File: config.mk
export PLATFORM = ihp-sg13g2
export DESIGN_NAME = inverse_substitution_layer
export DESIGN_NICKNAME = d
export VERILOG_FILES = /design/src/rtl/inverse_substitution_layer.sv
export SDC_FILE = /design/constraint.sdc
export NUM_CORES = 1
export LEC_CHECK = 0
export ABC_AREA = 0
export BUFFER_PORTS_ARGS = -buffer_cell sg13g2_buf_2
export CORE_ASPECT_RATIO = 1.2
export CORE_MARGIN = 20
export CORE_UTILIZATION = 49
export CTS_BUF_LIST = sg13g2_buf_4 sg13g2_buf_8 sg13g2_buf_16
export CTS_CLUSTER_SIZE = 8
export DETAILED_ROUTE_END_ITERATION = 16
export PLACE_DENSITY = 0.81
export SLEW_MARGIN = 20
export SYNTH_ARGS = -nofsm -noshare
export SYNTH_HDL_FRONTEND = slang
export SYNTH_SLANG_ARGS = --single-unit
File: constraint.sdc
create_clock -name i_clock -period 1.75 [get_ports i_clock]
set_input_delay 0.2625 -clock i_clock [delete_from_list [all_inputs] [get_ports i_clock]]
set_output_delay 0.2625 -clock i_clock [all_outputs]
set_load 0.02 [all_outputs]
File: src/rtl/inverse_substitution_layer.sv
// Iterative inverse ASCON S-box layer over a 320-bit bit-sliced state, P columns per clock.
// Define INV_SBOX_SELFCHECK_EN to add a forward re-substitution check that drives o_error.
package ascon_pkg;
   localparam logic [4:0] C_LUT_INV_SBOX [32] = '{
      5'h14, 5'h1A, 5'h07, 5'h0D, 5'h00, 5'h09, 5'h0E, 5'h12,
      5'h0A, 5'h06, 5'h1D, 5'h01, 5'h19, 5'h15, 5'h13, 5'h1E,
      5'h18, 5'h16, 5'h0B, 5'h11, 5'h03, 5'h05, 5'h1C, 5'h1F,
      5'h17, 5'h1B, 5'h04, 5'h08, 5'h0F, 5'h0C, 5'h10, 5'h02
   };
`ifdef INV_SBOX_SELFCHECK_EN
   localparam logic [4:0] C_LUT_SBOX [32] = '{
      5'h04, 5'h0B, 5'h1F, 5'h14, 5'h1A, 5'h15, 5'h09, 5'h02,
      5'h1B, 5'h05, 5'h08, 5'h12, 5'h1D, 5'h03, 5'h06, 5'h1C,
      5'h1E, 5'h13, 5'h07, 5'h0E, 5'h00, 5'h0D, 5'h11, 5'h18,
      5'h10, 5'h0C, 5'h01, 5'h19, 5'h16, 5'h0A, 5'h0F, 5'h17
   };
`endif
endpackage

module inverse_substitution_layer
   import ascon_pkg::*;
#(
   parameter int G_NB_COLUMNS_PER_CYCLE = 8
) (
   input  logic         i_clock,
   input  logic         i_reset,
   input  logic         i_valid,
   output logic         o_ready,
   input  logic [319:0] i_state,
   output logic         o_valid,
   input  logic         i_ready,
   output logic [319:0] o_state,
   output logic         o_error
);
   localparam int unsigned P   = G_NB_COLUMNS_PER_CYCLE;
   localparam int unsigned NCH = 64 / P;
   localparam int unsigned LP  = $clog2(P);
   localparam int unsigned CW  = (NCH > 1) ? $clog2(NCH) : 1;
   localparam logic [CW-1:0] C_LAST = CW'(NCH - 1);

   localparam logic [1:0] S_IDLE = 2'd0;
   localparam logic [1:0] S_BUSY = 2'd1;
   localparam logic [1:0] S_DONE = 2'd2;

   if (!(P == 1 || P == 2 || P == 4 || P == 8 || P == 16 || P == 32 || P == 64)) begin : g_bad_p
      $error("G_NB_COLUMNS_PER_CYCLE must be a power of two between 1 and 64");
   end

   logic [1:0]     state_q, state_d;
   logic [CW-1:0]  cnt_q, cnt_d;
   logic [319:0]   data_q, data_d;
   logic           err_q, err_d;
   logic [5*P-1:0] inv_out;
`ifdef INV_SBOX_SELFCHECK_EN
   logic           phase_q, phase_d;
   logic           mism_q, mism_d;
   logic [319:0]   shadow_q, shadow_d;
   logic           chunk_mism;
`endif

   function automatic logic [5:0] col_idx(input logic [CW-1:0] cnt, input int unsigned c);
      return 6'((32'(cnt) << LP) + c);
   endfunction

   // Column j = {x0[j], x1[j], x2[j], x3[j], x4[j]}, x0 in the MSB.
   function automatic logic [4:0] col_get(input logic [319:0] s, input logic [5:0] j);
      logic [63:0] x0, x1, x2, x3, x4;
      {x0, x1, x2, x3, x4} = s;
      return {x0[j], x1[j], x2[j], x3[j], x4[j]};
   endfunction

   function automatic logic [319:0] col_set(input logic [319:0] s, input logic [5:0] j,
                                            input logic [4:0] v);
      logic [63:0] x0, x1, x2, x3, x4;
      {x0, x1, x2, x3, x4} = s;
      {x0[j], x1[j], x2[j], x3[j], x4[j]} = v;
      return {x0, x1, x2, x3, x4};
   endfunction

   always_comb begin
      inv_out = '0;
      for (int unsigned c = 0; c < P; c++) begin
         inv_out[5*c +: 5] = C_LUT_INV_SBOX[col_get(data_q, col_idx(cnt_q, c))];
      end
   end

`ifdef INV_SBOX_SELFCHECK_EN
   always_comb begin
      chunk_mism = 1'b0;
      for (int unsigned c = 0; c < P; c++) begin
         chunk_mism |= (C_LUT_SBOX[col_get(data_q, col_idx(cnt_q, c))]
                        != col_get(shadow_q, col_idx(cnt_q, c)));
      end
   end
`endif

   always_comb begin
      state_d = state_q;
      cnt_d   = cnt_q;
      data_d  = data_q;
      err_d   = err_q;
`ifdef INV_SBOX_SELFCHECK_EN
      phase_d  = phase_q;
      mism_d   = mism_q;
      shadow_d = shadow_q;
`endif
      case (state_q)
         S_IDLE: begin
            if (i_valid) begin
               data_d  = i_state;
               cnt_d   = '0;
               err_d   = 1'b0;
               state_d = S_BUSY;
`ifdef INV_SBOX_SELFCHECK_EN
               shadow_d = i_state;
               phase_d  = 1'b0;
               mism_d   = 1'b0;
`endif
            end
         end
         S_BUSY: begin
`ifdef INV_SBOX_SELFCHECK_EN
            // Second pass only compares; the register keeps the inverse result.
            if (!phase_q) begin
               for (int unsigned c = 0; c < P; c++)
                  data_d = col_set(data_d, col_idx(cnt_q, c), inv_out[5*c +: 5]);
            end else begin
               mism_d = mism_q | chunk_mism;
            end
`else
            for (int unsigned c = 0; c < P; c++)
               data_d = col_set(data_d, col_idx(cnt_q, c), inv_out[5*c +: 5]);
`endif
            cnt_d = cnt_q + 1'b1;
            if (cnt_q == C_LAST) begin
               cnt_d = '0;
`ifdef INV_SBOX_SELFCHECK_EN
               if (!phase_q) begin
                  phase_d = 1'b1;
               end else begin
                  state_d = S_DONE;
                  err_d   = mism_q | chunk_mism;
               end
`else
               state_d = S_DONE;
`endif
            end
         end
         S_DONE: begin
            if (i_ready) state_d = S_IDLE;
         end
         default: state_d = S_IDLE;
      endcase
   end

   always_ff @(posedge i_clock) begin
      if (i_reset) begin
         state_q <= S_IDLE;
         cnt_q   <= '0;
         data_q  <= '0;
         err_q   <= 1'b0;
`ifdef INV_SBOX_SELFCHECK_EN
         phase_q  <= 1'b0;
         mism_q   <= 1'b0;
         shadow_q <= '0;
`endif
      end else begin
         state_q <= state_d;
         cnt_q   <= cnt_d;
         data_q  <= data_d;
         err_q   <= err_d;
`ifdef INV_SBOX_SELFCHECK_EN
         phase_q  <= phase_d;
         mism_q   <= mism_d;
         shadow_q <= shadow_d;
`endif
      end
   end

   assign o_ready = (state_q == S_IDLE);
   assign o_valid = (state_q == S_DONE);
   assign o_state = data_q;
   assign o_error = err_q;

endmodule
==> impl.org, run 1 <==
** Timing
- At the pin with the least slew margin, the transition time is 0.357 ns.
- The smallest clock period supported by the final layout is computed as 2.07 ns.
- Setup WS post-layout :: -0.318 ns
- Number of max-fanout violations in the final report :: 0
- Setup repair after global routing could not meet its margin everywhere.
- For this run, the top clock speed supported by timing is 484 MHz.
- The number of max-slew violations in the final report was 0.
- Relative max-transition margin :: 85.8%
- Total setup violations reported at the end of the flow :: 320
- Clock skew on the completed layout was measured at 0.0136 ns.
- Hold is met by 0.147 ns.
- Dividing the final minimum period by the clock period gives 118%.
- Number of failing hold endpoints at the final stage :: 0

** CTS
- TritonCTS Sinks :: 325
- Number of H-tree levels :: 3
- Clock-pin slew was measured on the worst setup and hold paths at 0.03 ns.
- The number of hold buffers added after CTS was 0.
- Root buffer selected by CTS :: sg13g2_buf_16
- Clock tree synthesis inserted a total of 50 buffers.
- The clock reaches the later pin of the worst-skew pair after 0.29 ns.
- TritonCTS built the clock tree.
- No sink is reached through more buffers than the 3 on the longest clock path.

** Floorplanning
- Die height :: 347 µm
- During I/O placement, the number of pins put on the boundary was 647.
- # Taps :: 0
- Total core area :: 77,200 µm²
- DIE AREA :: 103,000 µm²
- Overall die width :: 296 µm
- Initial core utilization :: 49.8%
- Site row count :: 80

** Final layout
- Of the cells placed in the final design, the portion with a size suffix greater than 1 is 33.1%.
- Filler cell count in the final layout :: 3,244
- For this run, the post-layout net count is 4,327.
- Summing all non-filler instances in the final layout gives an area of 56,800 µm².
- Antenna diode count :: 0
- Once layout is complete, the utilization of the core stands at 73.5%.
- Relative to the synthesized area, the layout overhead comes to 47.4%.

** Logic synthesis
- For this run, the leading register cell type out of synthesis is sg13g2_dfrbpq_1.
- Post-Synthesis Cell Area :: 38,500 µm²
- By area the synthesized netlist is led by sg13g2_dfrbpq_1 (41%), sg13g2_a21oi_1 (7.0%), sg13g2_o21ai_1 (6.0%).
- Register bit total from synthesis :: 325
- Cell type with the largest total area after synthesis :: sg13g2_dfrbpq_1
- Top cells by count, synth :: sg13g2_dfrbpq_1 (325), sg13g2_a21oi_1 (299), sg13g2_o21ai_1 (256)
- Warnings, synthesis :: 1
- Share of Yosys cell area claimed by the top area cell type :: 41.4%
- Number of distinct library cell variants in the gate-level netlist after synthesis :: 41
- Most frequently used cell type in the post-synthesis netlist :: sg13g2_dfrbpq_1
- After synthesis, flip-flops and latches occupy 41.4% of the total area.
- Synthesized area divided by synthesized cell count :: 15.5 µm²
- Post-synthesis cell count :: 2,482

** Drt
- Total number of vias :: 27,870
- Aggregate routed wire length :: 162,000 µm
- For this block, the initial DRC count from the detailed router was 3,438.
- After detailed routing, the number of vias per cell comes to 6.95.
- Routed wire per std cell :: 40.4 µm
- After detailed routing, the Metal4 layer carries 24,700 µm of wire.
- After detailed routing, the wire length on Metal2 is 70,500 µm.
- The detail route stage leaves a number of antenna-violating nets equal to 0.
- Routed wire length on Metal3 :: 66,100 µm
- The first detailed-routing pass ran for 5 iterations.
- After detailed routing, the number of remaining DRC violations is 0.

** Setup path
- The critical path is of the flip-flop to flip-flop type.
- Largest driver fanout on the critical path :: 7
- Data arrives at the worst endpoint at 2.20 ns.
- Series of cell instances along the critical path :: buf_8, buf_16, buf_16, buf_16, mux4_1, mux2_2, buf_8, inv_8, buf_8, a21oi_2, nor4_2, a21o_1, buf_8, buf_2, nor2_2, nor4_2
- Slowest Stage Delay on Critical Path :: 0.27 ns
- Critical path startpoint category :: flip-flop
- Endpoint of the worst register-to-register path :: o_state[142]
- Count of buffering cells on the critical path with inverters included :: 9
- CP top delay family :: buffers and inverters
- For the worst flop-to-flop path, the logic depth is 16.
- Among all stages on the critical path, the largest delay is contributed by sg13g2_mux4_1.
- Launch instance of the worst register-to-register path :: cnt_q[0]
- The worst setup path is captured at a flip-flop.
- Endpoint required time on the critical path :: 1.88 ns
- CP dominant cell by count :: sg13g2_buf_8
- Flop2flop setup slack :: -0.32 ns

** Run
- Max Cap Viol :: 0

** Power
- Power comes to 25,100 µW.
- Dividing total power by cell area gives a power density of 443 nW/µm².
- Internal Dissipation :: 18,600 µW
- Power dissipated by switching net loads :: 6530 µW
- Proportion of power drawn by combinational gates :: 26.9%
- The share of total power dissipated in sequential elements is 44.2%.
- Across the VDD grid, the largest voltage drop is 9.32 mV.
- For this design the static power due to leakage is 1.81 µW.
- Switching portion of total power :: 26.0%
- Relative contribution of the clock network to total power :: 29.0%

** Worst hold path
- Hold Crit Start :: i_state[110]
- The path with the worst hold slack has its endpoint at o_state[110].
- The worst hold path was traced through 3 stages.
- Class of the tightest hold or removal check :: input port to flip-flop

** GRT
- GRT Resource Usage Total :: 18.7%
- The number of antenna violations at the first check in global routing is 0.
- The via count of the first global-routing pass came to 25,234.
- First-pass GRT wire length :: 215,000 µm
- Maximum number of pins on one net before global-route repair :: 9
- Total overflow reported by the global router :: 0

** Place
- HPWL Detailed :: 124,000 µm
- In this run the tool buffered the top-level ports with 645 buffer cells.
- Placed instance area :: 50,000 µm²
- Routability-driven placement finished with a final weighted congestion of 0.651.
- Prior to clock tree synthesis, the placed netlist has a worst setup slack of -0.431 ns.

** Status
- Outcome :: finished, violations left
- Failing checks :: negative setup slack
cells by family (layout without fill, tap and decap cells):
kind of cell	after synthesis	count (layout)	share of synthesized area (%)
XOR/XNOR	20	20	0.754
buffers and inverters	357	1560	9.49
AND/OR/NAND/NOR	766	766	17.1
flip-flops	325	325	41.4
multiplexers	110	110	7.42
AO/OA/AOI/OAI	902	902	23.8
other	2	326	0.0377
timing repair:
| item | 4_1_cts | 5_1_grt |
|---|---|---|
| setup buffers | 102 | 75 |
| pin swaps | 160 | 167 |
| setup endpoints to repair | 319 | 320 |
| gates resized for setup | 213 | 234 |
through the flow:
step / cells / TNS [ns]
after global routing: 4009 / -81.76
after detailed placement: 3785 / -63.94
after CTS: 3942 / -32.99
after global placement: 3785 / -40.83
final: 4009 / -58.89
after floorplan: 2806 / 0
registers in the layout (all words and copies together), names as in the netlist:
| register | cells |
|---|---|
| state_q | 2 |
| cnt_q | 3 |
| o_state | 320 |
tightest hold or removal path: stages:
cell,delay [ns]
sg13g2_buf_2,0.06
sg13g2_nand2_1,0.04
sg13g2_o21ai_1,0.04
cell type report:
cell class | instances | area, µm² | area share, %
Clock buffer | 58 | 2610 | 4.60
Inverter | 31 | 198 | 0.348
Multi-Input combinational cell | 1798 | 20000 | 35.2
Sequential cell | 325 | 15900 | 28.1
Tie cell | 326 | 2370 | 4.17
Timing Repair Buffer | 1471 | 15700 | 27.6
power groups by stage:
stage / Combinational [µW] / Clock [µW] / Sequential, µW
finish: 6750 / 7270 / 11100
global route: 7040 / 7420 / 11100
CTS: 5860 / 7180 / 11100
detailed placement: 5270 / 0 / 11100
global placement: 5120 / 0 / 11100
floorplan: 2580 / 0 / 11300
layer usage:
layer	track usage (%)	up-vias	share of wire, %
Metal1	-	11978	-
Metal2	45.2	13044	43
Metal5	0.0365	-	0.56
Metal3	28.2	2723	41
Metal4	3.78	125	15
how the worst max path moves through the flow:
| stage | startpoint | to | slack (ns) | cells past startpoint |
|---|---|---|---|---|
| after detailed placement | cnt_q[0] | o_state[301] | -0.43 | 13 |
| after global placement | cnt_q[0] | o_state[301] | -0.38 | 13 |
| after floorplan | cnt_q[0] | o_state[240] | 0.04 | 13 |
| after CTS | cnt_q[0] | o_state[44] | -0.21 | 15 |
| after global routing | cnt_q[0] | o_state[44] | -0.39 | 15 |
| final | cnt_q[0] | o_state[142] | -0.32 | 16 |
cells in the final DEF, fill, tap and decap left out, types with 133 or more instances in the layout:
master / instances
sg13g2_a21oi_1: 228
sg13g2_a22oi_1: 203
sg13g2_buf_1: 476
sg13g2_buf_2: 775
sg13g2_buf_8: 148
sg13g2_dfrbpq_1: 322
sg13g2_nand2_1: 174
sg13g2_nand3_1: 133
sg13g2_o21ai_1: 256
sg13g2_tiehi: 325
(Power assumes the default switching activity.)
==> inputs of run 2 (changes only) <==
- CORE_MARGIN: 20 -> 24
- GPL_TIMING_DRIVEN: not set -> 0
==> run 2 against run 1 <==
Net effect: core utilization hardly changed; global-route usage is 3.9 points higher; cell count is 2.2% lower; critical path type unchanged; sequential share of layout area about the same; clock-buffer cell count is the same; register-to-register slack worse by 0.43 ns; the flow still finishes with violations (negative setup slack); highest routed layer unchanged.
==> impl.org, run 2 (synthesis results as in run 1) <==
** Timing
- Final Critical Period :: 2.50 ns (+0.435 ns)
- Total setup violations reported at the end of the flow :: 324 (+1.3%)
- Achievable frequency :: 400 MHz (-17%)
- The worst slew slack as a fraction of its limit is 81.5% (-4.3 points).
- Post-route worst hold slack :: 0.135 ns (-0.0118 ns)
- Period utilisation layout :: 143% (+25 points)
- Max-slew violations :: 0 (unchanged)
- Setup WS post-layout :: -0.752 ns (-0.435 ns)
- The setup clock skew after layout is 0.0143 ns (+0.000670 ns).
- Setup repair after global routing could not meet its margin everywhere.
- Number of failing hold endpoints at the final stage :: 0 (unchanged)
- Transition time at the pin with the least slew margin :: 0.465 ns (+0.108 ns)
- Number of max-fanout violations in the final report :: 0 (unchanged)

** Floorplanning
- The floorplan row count is 80 (unchanged).
- The number of tap cells added at floorplan is 0 (unchanged).
- The area of the die was 108,000 µm² (+5.1%).
- The initial standard-cell utilization of the core is 49.8% (-0.094 points).
- I/O pin count :: 647 (unchanged)
- Total core area :: 77,400 µm² (+0.19%)
- Die height :: 355 µm (+2.3%)
- Overall die width :: 304 µm (+2.7%)

** Final layout
- Area Overhead vs Synth :: 47.6%
- The total inserted antenna cells is 0 (unchanged).
- Post-layout net count :: 4,237 (-2.1%)
- Leaving out fill and tap cells, the most frequent cell in the layout is sg13g2_buf_2.
- The number of flip-flops under the largest register name came to 320 (unchanged).
- The layout cell share with drive strength beyond 1 is 32.3% (-0.80 points).
- Commonest cells after routing, fill and taps aside :: sg13g2_buf_2 (778), sg13g2_buf_1 (335), sg13g2_tiehi (325)

** Setup path
- The signal arrival time at the worst endpoint is 2.66 ns (+0.46 ns).
- The worst setup path is of the flip-flop to flip-flop kind.
- Slowest Stage Delay on Critical Path :: 0.25 ns (-0.02 ns)
- The worst setup path is captured at a flip-flop.
- Endpoint required time on the critical path :: 1.91 ns (+0.03 ns)
- The largest driver fanout on the critical path is 8 (+1).
- Traced cell by cell, the critical path runs through buf_16, buf_16, buf_16, buf_16, buf_16, buf_16, buf_16, buf_16, buf_1, buf_8, nand2_2, nand3_1, a221oi_1, buf_2, buf_8, nand3b_1, o21ai_1, o21ai_1, buf_4, o21ai_1, nor2b_1.
- The total buffers and inverters traversed by the critical path was 13 (+4).
- CP top delay family :: buffers and inverters
- By instance count, the cell type seen most on the critical path is sg13g2_buf_16.
- The slowest stage of the critical path is the sg13g2_a221oi_1 cell.
- The worst setup path is launched from a flip-flop.
- The setup slack on the worst flop-to-flop path is -0.75 ns (-0.43 ns).

** GRT
- Number of global-route vias before repair :: 25,923 (+2.7%)
- First-pass GRT wire length :: 257,000 µm (+19%)
- Number of antenna violations at the first check in global routing :: 0 (unchanged)
- The largest net degree at the start of global routing is 9 (unchanged).
- The overall routing resource usage came to 22.6% (+3.9 points).
- The global-route congestion overflow total was 0 (unchanged).

** Run
- Max Cap Viol :: 0 (unchanged)

** Drt
- Routed wire per std cell :: 51.1 µm (+26%)
- The total routed wire length on the Metal2 layer was 68,100 µm (-3.3%).
- The total number of vias was 29,197 (+4.8%).
- The routed length on Metal3 was 88,700 µm (+34%).
- The post-route antenna net violation count is 0 (unchanged).
- The count of routing violations after the opening detailed-route iteration came to 4,442 (+29%).
- The final routed wirelength across all metal layers is 200,000 µm (+23%).
- The first-pass iteration count of the detailed router came to 6 (+1).
- Wire length on Metal4 :: 35,700 µm (+45%)
- The number of remaining DRC errors is 0 (unchanged).
- Drt via density :: 7.45 (+7.2%)

** CTS
- The worst-skew pair later-pin latency was 0.29 ns (about the same).
- Clock tree from TritonCTS :: built
- The post-CTS clock slew at the launch and capture registers of the worst setup and hold paths is 0.03 ns (about the same).
- Number of H-tree levels :: 3 (unchanged)
- Maximum buffer depth of the clock tree :: 3 (unchanged)
- TritonCTS Sinks :: 325 (unchanged)
- The cell sitting at the root of the clock tree is a sg13g2_buf_16.
- The CTS buffer count was 50 (unchanged).
- CTS Hold Buffers Added :: 0 (unchanged)

** Status
- The final reports fail on negative setup slack.
- The run finished, with violations left.

** Power
- The peak supply drop came to 8.64 mV (-7.3%).
- The total leakage power was 1.83 µW (+0.97%).
- The total power density per cell area was 445 nW/µm² (+0.50%).

** Worst hold path
- The path class of the tightest hold or removal check is input port to flip-flop.

** Place
- HPWL Detailed :: 153,000 µm (+24%)
- The global placement routability congestion came to 0.631 (-3.2%).
- PortBufs :: 643 (-0.31%)
- Minimum setup slack after placement :: -2.40 ns (-1.97 ns)
==> run 2: power breakdown <==
part	switching, µW	internal [µW]	total [µW]
logic	3930	2940	6880
registers	382	10700	11100
clock network	2540	4770	7320
total	6860	18400	25300
==> run 2: stage by stage <==
step                      cells  area (µm²)  utilization [%]  TNS (ns)  total power, µW
final                      3919       56800             73.5   -179.38            25300
after global routing       3919       56800             73.5   -189.67            25600
after CTS                  3864       55800             72.1   -114.61            24400
after detailed placement   3663       48200             62.3   -619.58            16200
after global placement     3449       46700             60.3    -92.14            15900
after floorplan            2806       40800                -         0            13800
==> run 2: metal layers <==
metal | GRT usage, % | part of all wire [%] | vias to the layer above
Metal1 | - | - | 11809
Metal4 | 7.46 | 18 | 616
Metal5 | 1.86 | 3.8 | -
Metal2 | 44.8 | 34 | 13288
Metal3 | 37.5 | 44 | 3484
==> run 2: final timing paths <==
kind,startpoint,to,cells after the start
worst max-delay path,cnt_q[0],o_state[42],21
worst min-delay path,i_state[105],o_state[105],3
worst min register to register,o_state[264],o_state[264],2
worst max register to register,cnt_q[0],o_state[42],21
==> run 2: cell type report <==
cell class	count	area, µm²
buffer	314	4330
clock buffer	58	2610
fill	3312	20500
inverter	31	201
multi-input combinational	1798	19500
sequential	325	15900
tie	326	2370
timing repair buffer	1067	11900
==> run 2: timing repair <==
action,CTS,global route
pin swaps,154,84
endpoints found under the hold margin,0,0
resized for setup,576,97
setup buffers,157,60
endpoints found under the setup margin,325,323
==> run 2: tightest hold or removal path, stage by stage <==
cell            delay (ns)
sg13g2_buf_2          0.06
sg13g2_nand2_1        0.03
sg13g2_o21ai_1        0.04
